[src/rtl/fn_sweep_pkg.sv]
// Shared definitions for the fn_sweep_ctrl slice.
// Holds the sequencer state enum, the golden truth table of
// f(a,b,c,d) = ((a & b) | d) ^ (b & c), and the tile pin indices.
package fn_sweep_pkg;

   typedef enum logic [1:0] {
      IDLE = 2'd0,
      RUN  = 2'd1,
      DONE = 2'd2
   } state_e;

   // Bit i is f at vector index i, where a = i[0], b = i[1], c = i[2], d = i[3].
   localparam logic [15:0] FN_TT = 16'h3F48;

   // io_in pin map
   localparam int unsigned IN_CLK       = 0;
   localparam int unsigned IN_RST       = 1;
   localparam int unsigned IN_START     = 2;
   localparam int unsigned IN_INJECT    = 3;
   localparam int unsigned IN_NIB_LO    = 4;
   localparam int unsigned IN_STEP_MODE = 6;
   localparam int unsigned IN_STEP      = 7;

   // io_out pin map
   localparam int unsigned OUT_BUSY   = 0;
   localparam int unsigned OUT_DONE   = 1;
   localparam int unsigned OUT_PASS   = 2;
   localparam int unsigned OUT_F      = 3;
   localparam int unsigned OUT_NIB_LO = 4;

endpackage

[src/rtl/fn_sweep_ctrl_if.sv]
// Tile pin bundle for fn_sweep_ctrl (everything except clk/rst).
//   start, inject, nib_sel[1:0], step_mode, step : control inputs (io_in[7:2])
//   io_out[7:0]                                 : busy/done/pass/f/nibble outputs
interface fn_sweep_ctrl_if;

   logic       start;
   logic       inject;
   logic [1:0] nib_sel;
   logic       step_mode;
   logic       step;
   logic [7:0] io_out;

   modport master (
      output start,
      output inject,
      output nib_sel,
      output step_mode,
      output step,
      input  io_out
   );

   modport slave (
      input  start,
      input  inject,
      input  nib_sel,
      input  step_mode,
      input  step,
      output io_out
   );

endinterface

[src/rtl/and_cell.sv]
// 2-input AND primitive.
//   i_a, i_b : operands
//   o_y      : i_a & i_b
module and_cell (
   input  logic i_a,
   input  logic i_b,
   output logic o_y
);
   assign o_y = i_a & i_b;
endmodule

[src/rtl/fn_cell.sv]
// Combinational logic cell f(a,b,c,d) = ((a & b) | d) ^ (b & c).
//   i_vec[3:0] : {d, c, b, a}
//   o_f        : cell output
module fn_cell (
   input  logic [3:0] i_vec,
   output logic       o_f
);

   logic w_ab;
   logic w_bc;
   logic w_abd;

   and_cell u_and_ab (.i_a(i_vec[0]), .i_b(i_vec[1]), .o_y(w_ab));
   and_cell u_and_bc (.i_a(i_vec[1]), .i_b(i_vec[2]), .o_y(w_bc));
   or_cell  u_or_abd (.i_a(w_ab),     .i_b(i_vec[3]), .o_y(w_abd));
   xor_cell u_xor_f  (.i_a(w_abd),    .i_b(w_bc),     .o_y(o_f));

endmodule

[src/rtl/or_cell.sv]
// 2-input OR primitive.
//   i_a, i_b : operands
//   o_y      : i_a | i_b
module or_cell (
   input  logic i_a,
   input  logic i_b,
   output logic o_y
);
   assign o_y = i_a | i_b;
endmodule

[src/rtl/xor_cell.sv]
// 2-input XOR primitive.
//   i_a, i_b : operands
//   o_y      : i_a ^ i_b
module xor_cell (
   input  logic i_a,
   input  logic i_b,
   output logic o_y
);
   assign o_y = i_a ^ i_b;
endmodule

[src/rtl/fn_sweep_ctrl.sv]
// Truth-table sweep sequencer for fn_cell.
// Walks all 16 input vectors through one fn_cell, holds each for SETTLE advances,
// captures the table, and compares it with EXPECTED on completion.
//   i_clk   : clock, rising edge
//   i_rst   : asynchronous active-high reset
//   io_pins : start/inject/nib_sel/step_mode/step in, io_out[7:0] out
//             io_out[0] busy, [1] done, [2] pass, [3] live f,
//             [7:4] idx while busy, else captured nibble nib_sel
module fn_sweep_ctrl
   import fn_sweep_pkg::*;
#(
   parameter logic [15:0] EXPECTED = FN_TT,
   parameter int unsigned SETTLE   = 2,
   parameter int unsigned INJ_IDX  = 5
) (
   input  logic           i_clk,
   input  logic           i_rst,
   fn_sweep_ctrl_if.slave io_pins
);

   localparam logic [3:0] SETTLE_LAST = 4'(SETTLE - 1);
   localparam logic [3:0] INJ_SEL     = 4'(INJ_IDX);

   state_e      r_state;
   state_e      w_state_nxt;
   logic [3:0]  r_idx;
   logic [3:0]  r_settle;
   logic [15:0] r_cap;
   logic        r_pass;
   logic        r_start_prev;
   logic        r_step_prev;

   logic        w_start_pulse;
   logic        w_step_pulse;
   logic        w_adv;
   logic        w_sample;
   logic        w_last;
   logic        w_f;
   logic        w_smp_bit;
   logic [15:0] w_cap_smp;
   logic        w_busy;
   logic        w_done;
   logic [3:0]  w_nib;

   fn_cell u_cell (
      .i_vec (r_idx),
      .o_f   (w_f)
   );

   assign w_start_pulse = io_pins.start & ~r_start_prev;
   assign w_step_pulse  = io_pins.step & ~r_step_prev;
   assign w_adv         = (r_state == RUN) && (io_pins.step_mode ? w_step_pulse : 1'b1);
   assign w_sample      = w_adv && (r_settle == SETTLE_LAST);
   assign w_last        = w_sample && (r_idx == 4'd15);
   assign w_smp_bit     = w_f ^ (io_pins.inject && (r_idx == INJ_SEL));

   always_comb begin
      w_cap_smp        = r_cap;
      w_cap_smp[r_idx] = w_smp_bit;
   end

   // State register
   always_ff @(posedge i_clk or posedge i_rst) begin
      if (i_rst) begin
         r_state <= IDLE;
      end else begin
         r_state <= w_state_nxt;
      end
   end

   // Next-state logic; start is ignored while RUN
   always_comb begin
      w_state_nxt = r_state;
      unique case (r_state)
         IDLE:    if (w_start_pulse) w_state_nxt = RUN;
         RUN:     if (w_last)        w_state_nxt = DONE;
         DONE:    if (w_start_pulse) w_state_nxt = RUN;
         default: w_state_nxt = IDLE;
      endcase
   end

   // Sweep datapath
   always_ff @(posedge i_clk or posedge i_rst) begin
      if (i_rst) begin
         r_idx        <= 4'd0;
         r_settle     <= 4'd0;
         r_cap        <= 16'h0;
         r_pass       <= 1'b0;
         // Reset high so a level held across reset release is not seen as an edge
         r_start_prev <= 1'b1;
         r_step_prev  <= 1'b1;
      end else begin
         r_start_prev <= io_pins.start;
         r_step_prev  <= io_pins.step;
         if (w_start_pulse && (r_state != RUN)) begin
            r_idx    <= 4'd0;
            r_settle <= 4'd0;
            r_cap    <= 16'h0;
            r_pass   <= 1'b0;
         end else if (w_sample) begin
            r_cap    <= w_cap_smp;
            r_settle <= 4'd0;
            if (r_idx == 4'd15) begin
               r_pass <= (w_cap_smp == EXPECTED);
            end else begin
               r_idx <= r_idx + 4'd1;
            end
         end else if (w_adv) begin
            r_settle <= r_settle + 4'd1;
         end
      end
   end

   // Outputs
   always_comb begin
      w_busy = (r_state == RUN);
      w_done = (r_state == DONE);
      w_nib  = r_cap[{io_pins.nib_sel, 2'b00} +: 4];
      io_pins.io_out = {(w_busy ? r_idx : w_nib), w_f, (w_done & r_pass), w_done, w_busy};
   end

endmodule

[src/flat_wrapper.sv]
// flat-port wrapper written by rule: the top's interface ports become plain ports
module fn_sweep_ctrl_flat import fn_sweep_pkg::*;
#(
   parameter logic [15:0] EXPECTED = FN_TT,
   parameter int unsigned SETTLE   = 2,
   parameter int unsigned INJ_IDX  = 5
)
  (i_clk, i_rst, io_pins_start, io_pins_inject, io_pins_nib_sel, io_pins_step_mode, io_pins_step, io_pins_io_out);
  fn_sweep_ctrl_if io_pins_i ();
  input  logic i_clk;
  input  logic i_rst;
  input wire logic [$bits(io_pins_i.start)-1:0] io_pins_start;
  input wire logic [$bits(io_pins_i.inject)-1:0] io_pins_inject;
  input wire logic [$bits(io_pins_i.nib_sel)-1:0] io_pins_nib_sel;
  input wire logic [$bits(io_pins_i.step_mode)-1:0] io_pins_step_mode;
  input wire logic [$bits(io_pins_i.step)-1:0] io_pins_step;
  output wire logic [$bits(io_pins_i.io_out)-1:0] io_pins_io_out;
  assign io_pins_i.start = io_pins_start;
  assign io_pins_i.inject = io_pins_inject;
  assign io_pins_i.nib_sel = io_pins_nib_sel;
  assign io_pins_i.step_mode = io_pins_step_mode;
  assign io_pins_i.step = io_pins_step;
  assign io_pins_io_out = io_pins_i.io_out;
  fn_sweep_ctrl #(.EXPECTED(EXPECTED), .SETTLE(SETTLE), .INJ_IDX(INJ_IDX)) u_core (.i_clk(i_clk), .i_rst(i_rst), .io_pins(io_pins_i));
endmodule
[config.mk]
export PLATFORM = ihp-sg13g2
export DESIGN_NAME = fn_sweep_ctrl_flat
export DESIGN_NICKNAME = d
export VERILOG_FILES = /design/src/rtl/fn_sweep_pkg.sv /design/src/rtl/fn_sweep_ctrl_if.sv /design/src/rtl/and_cell.sv /design/src/rtl/fn_cell.sv /design/src/rtl/or_cell.sv /design/src/rtl/xor_cell.sv /design/src/rtl/fn_sweep_ctrl.sv /design/src/flat_wrapper.sv
export SDC_FILE = /design/constraint.sdc
export NUM_CORES = 1
export LEC_CHECK = 0
export BUFFER_PORTS_ARGS = -buffer_cell sg13g2_buf_2
export CAP_MARGIN = 5
export CORE_UTILIZATION = 55
export CTS_CLUSTER_SIZE = 8
export DETAILED_ROUTE_END_ITERATION = 8
export PLACE_DENSITY_LB_ADDON = 0.05
export SYNTH_ARGS = -nofsm -noshare
export SYNTH_HDL_FRONTEND = slang
export SYNTH_HIERARCHICAL = 1
export SYNTH_SLANG_ARGS = --single-unit
[constraint.sdc]
create_clock -name i_clk -period 2 [get_ports i_clk]
set_clock_uncertainty 0.05 [all_clocks]
set_input_delay 0.4 -clock i_clk [delete_from_list [all_inputs] [get_ports i_clk]]
set_output_delay 0.4 -clock i_clk [all_outputs]
set_load 0.01 [all_outputs]
Word-level counts from Yosys, hierarchy flattened
Index checks and enable logic that the tools add are counted.
{"block": "word_totals", "ff_bits": 29, "latch_bits": 0, "ram_bits": 0, "mem_bits_ro": 0, "in_bits": 8, "out_inout_bits": 8, "n_memories": 0}
{"block": "op_classes", "add_sub_neg": 2, "multipliers": 0, "n_div": 0, "order_cmp": 2, "eq_ne": 10, "shift": 1, "n_mux": 19, "bitwise_logic": 10, "reduce_logical": 14}
{"cell": "two-way mux 16 bit", "count": 2}
{"cell": "two-way mux 4 bit", "count": 7}
{"cell": "bitwise mux 16 bit", "count": 1}
{"cell": "== test 16 x 14 -> 1 bit (second input constant)", "count": 1}
{"cell": "variable part select 16 x 5 -> 4 bit", "count": 1}
{"cell": "adder 4 x 1 -> 4 bit (second input constant)", "count": 2}
{"cell": "logical AND 1 bit", "count": 6}
{"cell": "!= test 2 x 1 -> 1 bit (second input constant)", "count": 3}
{"cell": "AND reduction 2 bit", "count": 3}
{"cell": "AND 1 bit", "count": 5}
{"cell": "less-than comparator 4 x 5 -> 1 bit (second input constant)", "count": 1}
{"cell": "two-way mux 1 bit", "count": 5}
{"cell": "demux 1 bit (select 4 bit)", "count": 1}
{"cell": "== test 4 x 1 -> 1 bit (second input constant)", "count": 1}
{"cell": "== test 4 x 3 -> 1 bit (second input constant)", "count": 1}
{"cell": "== test 4 bit (second input constant)", "count": 1}
{"cell": ">= comparator 4 x 1 -> 1 bit (second input constant)", "count": 1}
{"cell": "two-way mux 2 bit", "count": 2}
{"cell": "case mux 2 bit (2 select lines)", "count": 1}
{"cell": "nonzero test 2 bit", "count": 2}
{"cell": "nonzero test 3 bit", "count": 1}
{"cell": "== test 2 x 1 -> 1 bit (second input constant)", "count": 1}
{"cell": "== test 2 bit (second input constant)", "count": 1}
{"cell": "logical NOT 2 bit", "count": 1}
{"cell": "other kinds (5)", "count": 7}

Depth between registers and ports, before layout
Gate-level depths: netlist (run 1).
{"block": "logic_depth", "word_depth": 9, "mapped_depth": 10, "depth_no_buf": 9}

Modules after synthesis
Netlist (run 1), hierarchy kept.
{"mod": "fn_sweep_ctrl", "instances": 1, "cells_per_inst": 227, "area_each_um2": 3538.0, "seq_area_each_um2": 1420.7}
{"mod": "and_cell", "instances": 2, "cells_per_inst": 1, "area_each_um2": 9.1, "seq_area_each_um2": 0.0}
{"mod": "xor_cell", "instances": 1, "cells_per_inst": 1, "area_each_um2": 14.5, "seq_area_each_um2": 0.0}
{"mod": "or_cell", "instances": 1, "cells_per_inst": 1, "area_each_um2": 9.1, "seq_area_each_um2": 0.0}

Least setup slack after synthesis (run 1)
OpenSTA, ideal clock, no wires.
{"block": "synth_path", "kind": "in2out", "startpoint": "input io_pins_nib_sel[0]", "endpoint": "output io_pins_io_out[4]", "arrival_ns": 0.932, "slack_ns": 0.618, "cell_stages": 3, "path_cell_list": "buf_1 mux4_1 mux2_1"}
{"block": "synth_between", "elab_chain_len": 2}
{"item": "from (decl)", "line_no": "flat_wrapper.sv:14", "text": "input wire logic [$bits(io_pins_i.nib_sel)-1:0] io_pins_nib_sel;"}
{"item": "variable part select 16 x 5 -> 4 bit", "line_no": "fn_sweep_ctrl.sv:118", "text": "w_nib = r_cap[{io_pins.nib_sel, 2'b00} +: 4];"}
{"item": "two-way mux 4 bit", "line_no": "fn_sweep_ctrl.sv:119", "text": "io_pins.io_out = {(w_busy ? r_idx : w_nib), w_f, (w_done & r_pass), w_done, w_busy};"}
{"item": "to (decl)", "line_no": "flat_wrapper.sv:17", "text": "output wire logic [$bits(io_pins_i.io_out)-1:0] io_pins_io_out;"}
No other way between the ends.

Worst setup path in the final report (run 1)
{"block": "layout_path", "startpoint": "register u_core.r_idx[1]", "endpoint": "register u_core.r_pass"}
{"block": "layout_between", "elab_chain_len": 9, "elab_cells_between_ends": 20, "cone_classes": "order compare (2); eq/ne (3); mux (6); bitwise (5); reduce/logical (4)"}
{"item": "from (decl)", "line_no": "fn_sweep_ctrl.sv:26", "text": "logic [3:0] r_idx;"}
{"item": "from (signal assigned)", "line_no": "fn_sweep_ctrl.sv:106", "text": "r_idx <= r_idx + 4'd1;"}
{"item": "AND 1 bit", "line_no": "and_cell.sv:9", "text": "assign o_y = i_a & i_b;"}
{"item": "net u_core.u_cell.w_ab", "line_no": "fn_cell.sv:9", "text": "logic w_ab;"}
{"item": "OR 1 bit", "line_no": "or_cell.sv:9", "text": "assign o_y = i_a | i_b;"}
{"item": "net u_core.u_cell.w_abd", "line_no": "fn_cell.sv:11", "text": "logic w_abd;"}
{"item": "XOR 1 bit", "line_no": "xor_cell.sv:9", "text": "assign o_y = i_a ^ i_b;"}
{"item": "XOR 1 bit", "line_no": "fn_sweep_ctrl.sv:55", "text": "assign w_smp_bit = w_f ^ (io_pins.inject && (r_idx == INJ_SEL));"}
{"item": "bitwise mux 16 bit", "line_no": "fn_sweep_ctrl.sv:59", "text": "w_cap_smp[r_idx] = w_smp_bit;"}
{"item": "== test 16 x 14 -> 1 bit", "line_no": "fn_sweep_ctrl.sv:104", "text": "r_pass <= (w_cap_smp == EXPECTED);"}
{"item": "two-way mux 1 bit", "line_no": "fn_sweep_ctrl.sv:103", "text": "if (r_idx == 4'd15) begin"}
{"item": "two-way mux 1 bit", "line_no": "fn_sweep_ctrl.sv:100", "text": "end else if (w_sample) begin"}
{"item": "two-way mux 1 bit", "line_no": "fn_sweep_ctrl.sv:95", "text": "if (w_start_pulse && (r_state != RUN)) begin"}
{"item": "to (signal assigned)", "line_no": "fn_sweep_ctrl.sv:104"}
{"item": "to (decl)", "line_no": "fn_sweep_ctrl.sv:29", "text": "logic r_pass;"}
The timed path passes the listed nets, and every way through them passes these cells. The select of a mux whose other input is x is not followed.
A chain may end at the register's enable or synchronous reset.

==> results of run 1 <==
[metal layers]
| metal | wire length, microns | vias up | part of all wire [%] |
|---|---|---|---|
| Metal1 | - | 865 | - |
| Metal2 | 3530 | 803 | 52 |
| Metal3 | 2770 | 75 | 41 |
| Metal4 | 470 | 0 | 6.9 |
| Metal5 | 0 | - | 0 |
[final timing paths]
kind                            startpoint  slack [ns]  cells after the start                   to
max                        u_core/r_idx[1]        0.25                      9        u_core/r_pass
min                          io_pins_start        0.25                      2  u_core/r_start_prev
max reg2reg                u_core/r_idx[1]        0.25                      9        u_core/r_pass
min reg2reg                  u_core/r_pass        0.25                      2        u_core/r_pass
max in group asynchronous            i_rst        1.10                      3     u_core/r_cap[12]
min in group asynchronous            i_rst        0.48                      2      u_core/r_idx[1]
[area by class of cell]
class	instances	share of cell area (%)
Multi-Input combinational cell	172	49.3
Sequential cell	29	37.8
Timing Repair Buffer	32	6.90
Clock buffer	9	3.48
Inverter	14	2.08
Clock inverter	3	0.435
[cell usage after synthesis, types with 2 or more instances]
library cell / n / area share [%]
mux2_1: 11 / 5.6
nor2b_2: 2 / 0.71
or2_1: 2 / 0.51
nand2b_1: 4 / 1.0
buf_1: 5 / 1.0
inv_1: 13 / 2.0
mux4_1: 4 / 4.3
nor2_2: 3 / 0.91
nor3_1: 5 / 1.3
a22oi_1: 2 / 0.61
nand3b_1: 2 / 0.71
a21oi_1: 9 / 2.3
nand3_1: 14 / 3.5
a21oi_2: 2 / 0.81
nor2b_1: 3 / 0.76
xnor2_1: 3 / 1.2
nor2_1: 16 / 3.2
nand2_1: 22 / 4.5
o21ai_1: 32 / 8.1
and2_1: 17 / 4.3
buf_2: 4 / 1.0
xor2_1: 3 / 1.2
nand2_2: 3 / 0.91
nand4_1: 3 / 0.91
dfrbpq_1: 29 / 40
nor4_2: 2 / 1.2
buf_8: 6 / 4.0
[report_power, final]
part | switching [uW] | internal [uW]
clock | 147 | 169
combinational | 618 | 404
sequential | 92.7 | 972
[logic make-up after synthesis]
logic type / count (synthesis)
AND/OR/NAND/NOR: 104
AO/OA/AOI/OAI: 46
XOR/XNOR: 6
flip-flops: 29
buffers and inverters: 30
multiplexers: 16
[registers in the layout (all words and copies together) (netlist names)]
signal	count
u_core/r_cap	16
u_core/r_idx	4
u_core/r_settle	4
u_core/r_state	2
u_core/r_pass	1
u_core/r_start_prev	1
u_core/r_step_prev	1
[through the flow]
step / util (%) / setup slack [ns]
3_3_place_gp: 59.6 / 0.286
6_report: 62.0 / 0.247
3_5_place_dp: 59.6 / 0.282
2_1_floorplan: - / 0.618
5_1_grt: 62.0 / 0.100
4_1_cts: 62.0 / 0.263
==> qor.csv, run 1 <==
metric,value,unit
I/O pins,16,
GRT busiest layer,Metal2,
Leak,0.159,uW
"FF+latch count, synth",29,
Rel. slew slack,88.1,%
setup TNS,0,ns
H-tree Lvls,3,
"Slew Viols, Final",0,
Vias/cell,6.73,
DRT iter0 DRCs,143,
tap cells,0,
Worst Path Max Fanout,8,
Total Routing Usage GR,7.36,%
unrepaired setup endpoints after global routing,false,
initial antenna violation count,0,
Max Cap Violations,0,
Fin. Hold Viols,0,
Metal2 Usage GRT,19.4,%
drt pass-1 iters,4,
critical path arrival,1.79,ns
VDD IR max,9.74,mV
area of the multi-input gates,0.00185,sq mm
max incr delay on CP,0.25,ns
clock buffer depth,2,
Inst Count DP,247,
fmax,571,MHz
"commonest non-fill, non-tap cell in the layout",o21ai_1,
Crit path required time,2.04,ns
unique cell type count in the Yosys netlist,37,
Post-CTS Setup Repair Bufs,0,
Finished Layout Cells,259,
fillcell total,340,
ANT cells,0,
Final min period,1.75,ns
startpoint class of the critical path,register,
clk sink count,29,
Top delay family on crit path,simple AND/OR/NAND/NOR gates,
DR vias,1743,
Buf/Inv on CP,2,
post-cts resize count,0,
fraction of the mapped netlist area in simple logic gates,26.8,%
share of cells above drive strength 1,15.8,%
status,"complete, no violations",
DRC Markers,0,
cts hold-fix bufs,0,
fin area,0.00376,sq mm
hold slack,0.248,ns
Detail Placement HPWL,5.30,mm
max-fanout violation count,0,
CP Capture Type,register,
largest net degree at the start of global routing,9,
FP Rows,20,
part of the cycle the worst path needs,87.6,%
Compound-Gate Fraction of Synth Area,12.2,%
slowest cell on the critical path,buf_1,
register area,0.00142,sq mm
Worst-path clk slew,0.04,ns
routing usage on Metal3,10.6,%
initial core utilization,59.1,%
Die W,116,microns
Die Y,116,microns
total grt overflow,0,
Root Buffer,buf_4,
CP Cell Sequence,"and2_1, or2_1, xor2_1, buf_1, buf_1, mux2_1, and2_1, nand4_1, o21ai_1",
Yosys warnings,9,
drt wl/cell,26.1,microns
core footprint,0.00606,sq mm
synth-to-layout area growth,4.97,%
DIE AREA,0.0134,sq mm
Hold Path Class,in2reg,
CTS tree,built,
routability cong.,0.480,
post-route ant nets,0,
nets@finish,266,
"Cell Area, Placed",0.00361,sq mm
critical path class,reg2reg,
most frequent cells in the layout,"o21ai_1 (32), dfrbpq_1 (29), nand2_1 (22)",
final setup fails,0,
post-synthesis sequential area ratio,39.7,%
Post-Syn Instances,231,
Worst-Skew Late Latency,0.22,ns
mapped cell area,0.00358,sq mm
xor and xnor fraction of the mapped netlist area,2.43,%
Num CTS Buffers,9,
post-synthesis mux area share,10.4,%
Worst Max-Slew Pin Slew,0.298,ns
number of buffer cells added on primary ports,15,
total wire length,6.77,mm
syn nets,239,
total power draw,2400,uW
power per cell area,639,mW/mm^2
"Avg Cell Area, Syn",15.5,sq um
first-pass GRT wire length,11.1,mm
"Primary FF master, synth",dfrbpq_1,
largest family of logic cells by synthesized area,simple AND/OR/NAND/NOR gates,
vias in the first global route,1722,
Metal4 Use GR,0.735,%
No activity file was read; power rests on OpenSTA's default activity.
==> run 2: changes to the inputs <==
--- a/config.mk
+++ b/config.mk
@@ -11,6 +11,7 @@
 export CTS_CLUSTER_SIZE = 8
 export DETAILED_ROUTE_END_ITERATION = 8
 export PLACE_DENSITY_LB_ADDON = 0.05
+export SETUP_SLACK_MARGIN = 0.5
 export SYNTH_ARGS = -nofsm -noshare
 export SYNTH_HDL_FRONTEND = slang
 export SYNTH_HIERARCHICAL = 1
==> qor.csv, run 2 (synthesis gave the netlist of run 1 again) <==
metric,value,unit,change
status,"complete, no violations",,unchanged
DIE AREA,0.0134,sq mm,unchanged
CP Capture Type,output port,,was register
Total Routing Usage GR,7.45,%,was 7.36%
register area,0.00142,sq mm,about the same
routing usage on Metal3,10.6,%,about the same
wl on Metal2,3.69,mm,was 3.53 mm
Rel. slew slack,90.5,%,was 88.1%
first-pass GRT wire length,11.2,mm,was 11.1 mm
Top Registers,"u_core/r_cap: 16 flops, u_core/r_idx: 4 flops, u_core/r_settle: 4 flops",,unchanged
DR vias,1812,,was 1743
I/O pins,16,,unchanged
Worst Max-Slew Pin Slew,0.239,ns,was 0.298 ns
max incr delay on CP,0.22,ns,was 0.25 ns
drt pass-1 iters,4,,unchanged
unrepaired setup endpoints after global routing,true,,was false
initial antenna violation count,0,,unchanged
critical path arrival,1.05,ns,was 1.79 ns
most frequent CP cell,buf_2,,
total grt overflow,0,,unchanged
Die W,116,microns,unchanged
startpoint class of the critical path,register,,unchanged
slowest cell on the critical path,dfrbpq_2,,was buf_1
synth-to-layout area growth,7.65,%,was 4.97%
FP Rows,20,,unchanged
initial core utilization,59.1,%,unchanged
area of the multi-input gates,0.00186,sq mm,was 0.00185 sq mm
Metal4 Use GR,0.595,%,was 0.735%
share of cells above drive strength 1,18.2,%,was 15.8%
post-route ant nets,0,,unchanged
final setup fails,0,,unchanged
number of flip-flops in the largest register,16,,unchanged
Fin. Hold Viols,0,,unchanged
CTS tree,built,,unchanged
Worst Path Max Fanout,7,,was 8
part of the cycle the worst path needs,75.1,%,was 87.6%
cts hold-fix bufs,0,,unchanged
clock buffer depth,2,,unchanged
VDD IR max,13.1,mV,was 9.74 mV
Metal2 Usage GRT,19.9,%,was 19.4%
total wire length,7.04,mm,was 6.77 mm
clk sink count,29,,unchanged
critical path class,reg2out,,was reg2reg
Num CTS Buffers,9,,unchanged
setup TNS,0,ns,unchanged
Root Buffer,buf_4,,unchanged
drt wl/cell,26.2,microns,was 26.1 microns
tap cells,0,,unchanged
max-fanout violation count,0,,unchanged
fillcell total,343,,was 340
Worst-Skew Late Latency,0.22,ns,about the same
routability cong.,0.480,,unchanged
final core occ,63.6,%,was 62.0%
Metal3 wire length,2.83,mm,was 2.77 mm
Detail Placement HPWL,5.30,mm,unchanged
GRT busiest layer,Metal2,,unchanged
ANT cells,0,,unchanged
largest net degree at the start of global routing,9,,unchanged
Vias/cell,6.74,,was 6.73
most flop-heavy register,u_core/r_cap,,unchanged
Hold Path Class,in2reg,,unchanged
DRT iter0 DRCs,128,,was 143
Crit path required time,1.55,ns,was 2.04 ns
H-tree Lvls,3,,unchanged
fmax,665,MHz,was 571 MHz
"Cell Area, Placed",0.00361,sq mm,unchanged
Worst-path clk slew,0.04,ns,about the same
Leak,0.152,uW,was 0.159 uW
CP Cell Sequence,"and2_1, or2_1, xor2_1, buf_2, buf_1, buf_2",,"was and2_1, or2_1, xor2_1, buf_1, buf_1, mux2_1, and2_1, nand4_1, o21ai_1"
pre-CTS setup slack,0.282,ns,unchanged
Die Y,116,microns,unchanged
Final min period,1.50,ns,was 1.75 ns
Max Cap Violations,0,,unchanged
PnR worst setup slack,0.497,ns,was 0.247 ns
nets@finish,276,,was 266
number of buffer cells added on primary ports,15,,unchanged
fin area,0.00385,sq mm,was 0.00376 sq mm
vias in the first global route,1733,,was 1722
most frequent cells in the layout,"o21ai_1 (32), dfrbpq_1 (27), buf_1 (23)",,"was o21ai_1 (32), dfrbpq_1 (29), nand2_1 (22)"
routed wl Metal4,515,microns,was 470 microns
core footprint,0.00606,sq mm,unchanged
"Slew Viols, Final",0,,unchanged
power per cell area,653,mW/mm^2,was 639 mW/mm^2
DRC Markers,0,,unchanged
"commonest non-fill, non-tap cell in the layout",o21ai_1,,unchanged
==> run 2: cell types whose count changed in the layout (fill, tap and decap cells not counted) <==
| cell | previous run | this run |
|---|---|---|
| buf_1 | 17 | 23 |
| and2_1 | 17 | 16 |
| buf_2 | 15 | 18 |
| buf_4 | 9 | 10 |
| and2_2 | 1 | 2 |
| nand2b_2 | 1 | 2 |
| nand2b_1 | 4 | 3 |
| dfrbpq_2 | 0 | 2 |
| dfrbpq_1 | 29 | 27 |
==> run 2: metrics by stage <==
step	hold slack, ns	total power [uW]	cells
after floorplan	0.216	1910	231
after global placement	0.239	2050	247
after detailed placement	0.242	2080	247
after CTS	0.240	2440	261
after global routing	0.227	2670	269
final	0.249	2510	269
==> run 2: layer usage <==
metal / vias up / share of wire, %
Metal5: - / 0.014
Metal4: 2 / 7.3
Metal3: 99 / 40
Metal2: 825 / 52
Metal1: 886 / -
==> run 2: repair_timing <==
action | CTS | global route
setup endpoints to repair | 15 | 16
gates resized for setup | 3 | 5
setup buffers | 2 | 8
pin swaps | 3 | 3
==> run 2: area by class of cell <==
class | instances | area share (%)
Clock buffer | 9 | 3.39
Clock inverter | 3 | 0.424
Inverter | 14 | 2.02
Multi-Input combinational cell | 172 | 48.3
Sequential cell | 29 | 37.0
Timing Repair Buffer | 42 | 8.95
==> run 2: worst paths after layout <==
path / startpoint / to / slack [ns] / cells after the start
min in group asynchronous: i_rst / u_core/r_idx[1] / 0.48 / 2
worst min-delay path: io_pins_start / u_core/r_start_prev / 0.25 / 2
worst min register to register: u_core/r_pass / u_core/r_pass / 0.25 / 2
max in group asynchronous: i_rst / u_core/r_cap[12] / 1.11 / 3
worst max register to register: u_core/r_idx[1] / u_core/r_pass / 0.51 / 10
worst max-delay path: u_core/r_idx[1] / io_pins_io_out[3] / 0.50 / 6
==> run 2: worst max-delay path: cells and delay by family (launching register included) <==
| family | cells | cell delay [ns] |
|---|---|---|
| buffers and inverters | 3 | 0.29 |
| DFF | 1 | 0.22 |
| xor gates and xnor gates | 1 | 0.15 |
| and+or+nand+nor | 2 | 0.18 |
==> run 2: power by group <==
group	internal [uW]	switching [uW]
sequential	975	92.1
combinational	475	656
clock	169	148
==> run 3: changes to the inputs <==
--- a/config.mk
+++ b/config.mk
@@ -5,9 +5,10 @@
 export SDC_FILE = /design/constraint.sdc
 export NUM_CORES = 1
 export LEC_CHECK = 0
+export ABC_AREA = 1
 export BUFFER_PORTS_ARGS = -buffer_cell sg13g2_buf_2
 export CAP_MARGIN = 5
-export CORE_UTILIZATION = 55
+export CORE_UTILIZATION = 54
 export CTS_CLUSTER_SIZE = 8
 export DETAILED_ROUTE_END_ITERATION = 8
 export PLACE_DENSITY_LB_ADDON = 0.05
==> constraint.sdc (replaced) <==
create_clock -name i_clk -period 1.35 [get_ports i_clk]
set_clock_uncertainty 0.05 [all_clocks]
set_input_delay 0.27 -clock i_clk [delete_from_list [all_inputs] [get_ports i_clk]]
set_output_delay 0.27 -clock i_clk [all_outputs]
set_load 0.01 [all_outputs]
==> qor.csv, run 3 <==
metric,value,unit,change
RR Endpoint,u_core/r_pass,,unchanged
Worst Max-Slew Pin Slew,0.250,ns,was 0.239 ns
nets@finish,381,,was 276
"Slew Viols, Final",0,,unchanged
H-tree Lvls,3,,unchanged
initial core utilization,56.0,%,was 59.1%
Yosys warnings,9,,unchanged
startpoint class of the critical path,register,,unchanged
post-synthesis sequential area ratio,43.2,%,was 39.7%
critical path arrival,1.41,ns,was 1.05 ns
Worst Setup SP,u_core/r_idx[1],,unchanged
synth top area cells,"dfrbpq_1 (43%), nand2_1 (9.9%), o21ai_1 (9.7%)",,"was dfrbpq_1 (40%), o21ai_1 (8.1%), mux2_1 (5.6%)"
Worst-path clk slew,0.04,ns,about the same
max-fanout violation count,0,,unchanged
total wire length,7.96,mm,was 7.04 mm
largest family of logic cells by synthesized area,simple AND/OR/NAND/NOR gates,,unchanged
hold slack,0.114,ns,was 0.249 ns
CP Capture Type,register,,was output port
Root Buffer,buf_4,,unchanged
Highest Signal Layer,Metal5,,unchanged
final setup fails,1,,was 0
CTS tree,built,,unchanged
I/O pins,16,,unchanged
drt wl/cell,21.3,microns,was 26.2 microns
syn nets,270,,was 239
vias in the first global route,2027,,was 1733
core footprint,0.00588,sq mm,was 0.00606 sq mm
Worst Path Max Fanout,3,,was 7
Post-Syn Instances,262,,was 231
Num CTS Buffers,9,,unchanged
PnR worst setup slack,-0.00336,ns,was 0.497 ns
first-pass GRT wire length,11.5,mm,was 11.2 mm
setup TNS,-0.00336,ns,was 0 ns
clk sink count,29,,unchanged
part of the cycle the worst path needs,100,%,
Max Cap Violations,0,,unchanged
Metal3 wire length,3.39,mm,was 2.83 mm
Leak,0.110,uW,was 0.152 uW
xor and xnor fraction of the mapped netlist area,0.441,%,was 2.43%
reg2reg setup slack,-0.003,ns,was 0.51 ns
unique cell type count in the Yosys netlist,19,,was 37
total grt overflow,0,,unchanged
Detail Placement HPWL,5.10,mm,was 5.30 mm
initial antenna violation count,0,,unchanged
"commonest non-fill, non-tap cell in the layout",buf_1,,was o21ai_1
tap cells,0,,unchanged
unrepaired setup endpoints after global routing,true,,unchanged
"Primary FF master, synth",dfrbpq_1,,unchanged
ANT cells,0,,unchanged
top-count cell post-synth,nand2_1,,was o21ai_1
DIE AREA,0.0128,sq mm,was 0.0134 sq mm
number of flip-flops in the largest register,16,,unchanged
"FF+latch count, synth",29,,unchanged
mapped cell area,0.00329,sq mm,was 0.00358 sq mm
Yosys top cell by area,dfrbpq_1,,unchanged
length in cells of the worst reg-to-reg path,15,,was 10
total power draw,3840,uW,was 2510 uW
DR vias,2132,,was 1812
Total Routing Usage GR,8.32,%,was 7.45%
Final min period,1.35,ns,
Top Registers,"u_core/r_cap: 16 flops, u_core/r_idx: 4 flops, u_core/r_settle: 4 flops",,unchanged
DRC Markers,0,,unchanged
power per cell area,812,mW/mm^2,was 653 mW/mm^2
share of cells above drive strength 1,36.9,%,was 18.2%
post-synthesis mux area share,0,%,was 10.4%
hold path depth,2,,unchanged
Synth top cells by count,"nand2_1 (45), o21ai_1 (35), inv_1 (34)",,"was o21ai_1 (32), dfrbpq_1 (29), nand2_1 (22)"
Die Y,113,microns,was 116 microns
routed wl Metal4,684,microns,was 515 microns
top cell type's share of synthesized area,43.2,%,was 39.7%
Crit path required time,1.41,ns,was 1.55 ns
pre-CTS setup slack,-0.0423,ns,was 0.282 ns
synth-to-layout area growth,43.6,%,was 7.65%
routability cong.,0.474,,was 0.480
fraction of the mapped netlist area in simple logic gates,29.5,%,was 26.8%
number of buffer cells added on primary ports,15,,unchanged
Vias/cell,5.70,,was 6.74
FP Rows,20,,unchanged
wl on Metal2,3.88,mm,was 3.69 mm
most flop-heavy register,u_core/r_cap,,unchanged
failing checks,setup timing,,
Rel. slew slack,90.0,%,was 90.5%
drt pass-1 iters,4,,unchanged
critical path class,reg2reg,,was reg2out
Hold Path Class,in2reg,,unchanged
largest net degree at the start of global routing,9,,unchanged
fmax,739,MHz,
status,"complete, but fails checks",,"was complete, no violations"
DRT iter0 DRCs,161,,was 128
"Avg Cell Area, Syn",12.6,sq um,was 15.5 sq um
post-route ant nets,0,,unchanged
Worst-Skew Late Latency,0.22,ns,about the same
Fin. Hold Viols,0,,unchanged
VDD IR max,4.79,mV,was 13.1 mV
Worst Setup EP,u_core/r_pass,,was io_pins_io_out[3]
Worst R2R Start,u_core/r_idx[1],,unchanged
clock buffer depth,2,,unchanged
Die W,113,microns,was 116 microns
Compound-Gate Fraction of Synth Area,17.8,%,was 12.2%
most frequent cells in the layout,"buf_1 (62), o21ai_1 (35), nand2_2 (31)",,"was o21ai_1 (32), dfrbpq_1 (27), buf_1 (23)"
[run 3: cell count changes in the layout (fill, tap and decap cells not counted), sizes merged, moves of 4 or more]
cell   before  now
and2       18    1
inv        17   43
a21oi      11   24
mux2       12    0
mux4        4    0
buf        51  118
nor2       19   36
nand2      25   54
[run 3: worst max-delay path: stages (launching register included)]
cell and delay [ns]:
dfrbpq_2 0.21, nand2_2 0.04, inv_2 0.03, inv_2 0.03, nand2_2 0.04, xor2_1 0.10, buf_2 0.09, nand2_2 0.05
nand2_2 0.09, buf_1 0.09, buf_2 0.08, a21oi_2 0.09, nand2_1 0.08, nor2_1 0.07, nand3_1 0.07, nand2_1 0.04
[run 3: final cells by class]
type                    instances  area [sq um]
clock buffers                   9           131
clock inverters                 3          16.3
fillers                       246          1160
inverters                      40           265
multi-input cells             184          1760
flip-flops and latches         29          1430
repair buffers                109          1120
[run 3: stage by stage]
step	cells	utilization, %	cell area (sq um)
2_1_floorplan	262	-	3450
3_3_place_gp	312	63.7	3740
3_5_place_dp	312	63.7	3740
4_1_cts	349	72.9	4290
5_1_grt	374	80.3	4720
6_report	374	80.3	4720
[run 3: worst min path at each step]
| stage | endpoint | start |
|---|---|---|
| 5_1_grt | u_core/r_start_prev | io_pins_start |
| 3_3_place_gp | u_core/r_cap[5] | u_core/r_cap[5] |
| 3_5_place_dp | u_core/r_cap[8] | u_core/r_cap[8] |
| 2_1_floorplan | u_core/r_cap[10] | u_core/r_cap[10] |
| 6_report | u_core/r_start_prev | io_pins_start |
| 4_1_cts | u_core/r_start_prev | io_pins_start |
[run 3: power breakdown]
part | internal [uW] | total (uW) | switching, uW
clock | 250 | 470 | 220
combinational | 788 | 1710 | 925
sequential | 1530 | 1650 | 128
[run 3: routing by layer]
layer / global-route usage, % / vias to the layer above
Metal1: - / 1080
Metal2: 20.7 / 950
Metal3: 13.4 / 100
Metal4: 0 / 2
Metal5: 0 / -
[run 3: timing repair]
item                                    4_1_cts  5_1_grt
hold buffers                                  0        0
resized for setup                            41       48
pin swaps                                    16       35
setup buffers                                25       25
endpoints found under the setup margin       35       35
[run 3: logic make-up (layout without fill, tap and decap cells)]
group | count (synthesis) | count (layout)
AO/OA/AOI/OAI | 63 | 63
buffers and inverters | 49 | 161
AND/OR/NAND/NOR | 120 | 120
XOR/XNOR | 1 | 1
flip-flops | 29 | 29
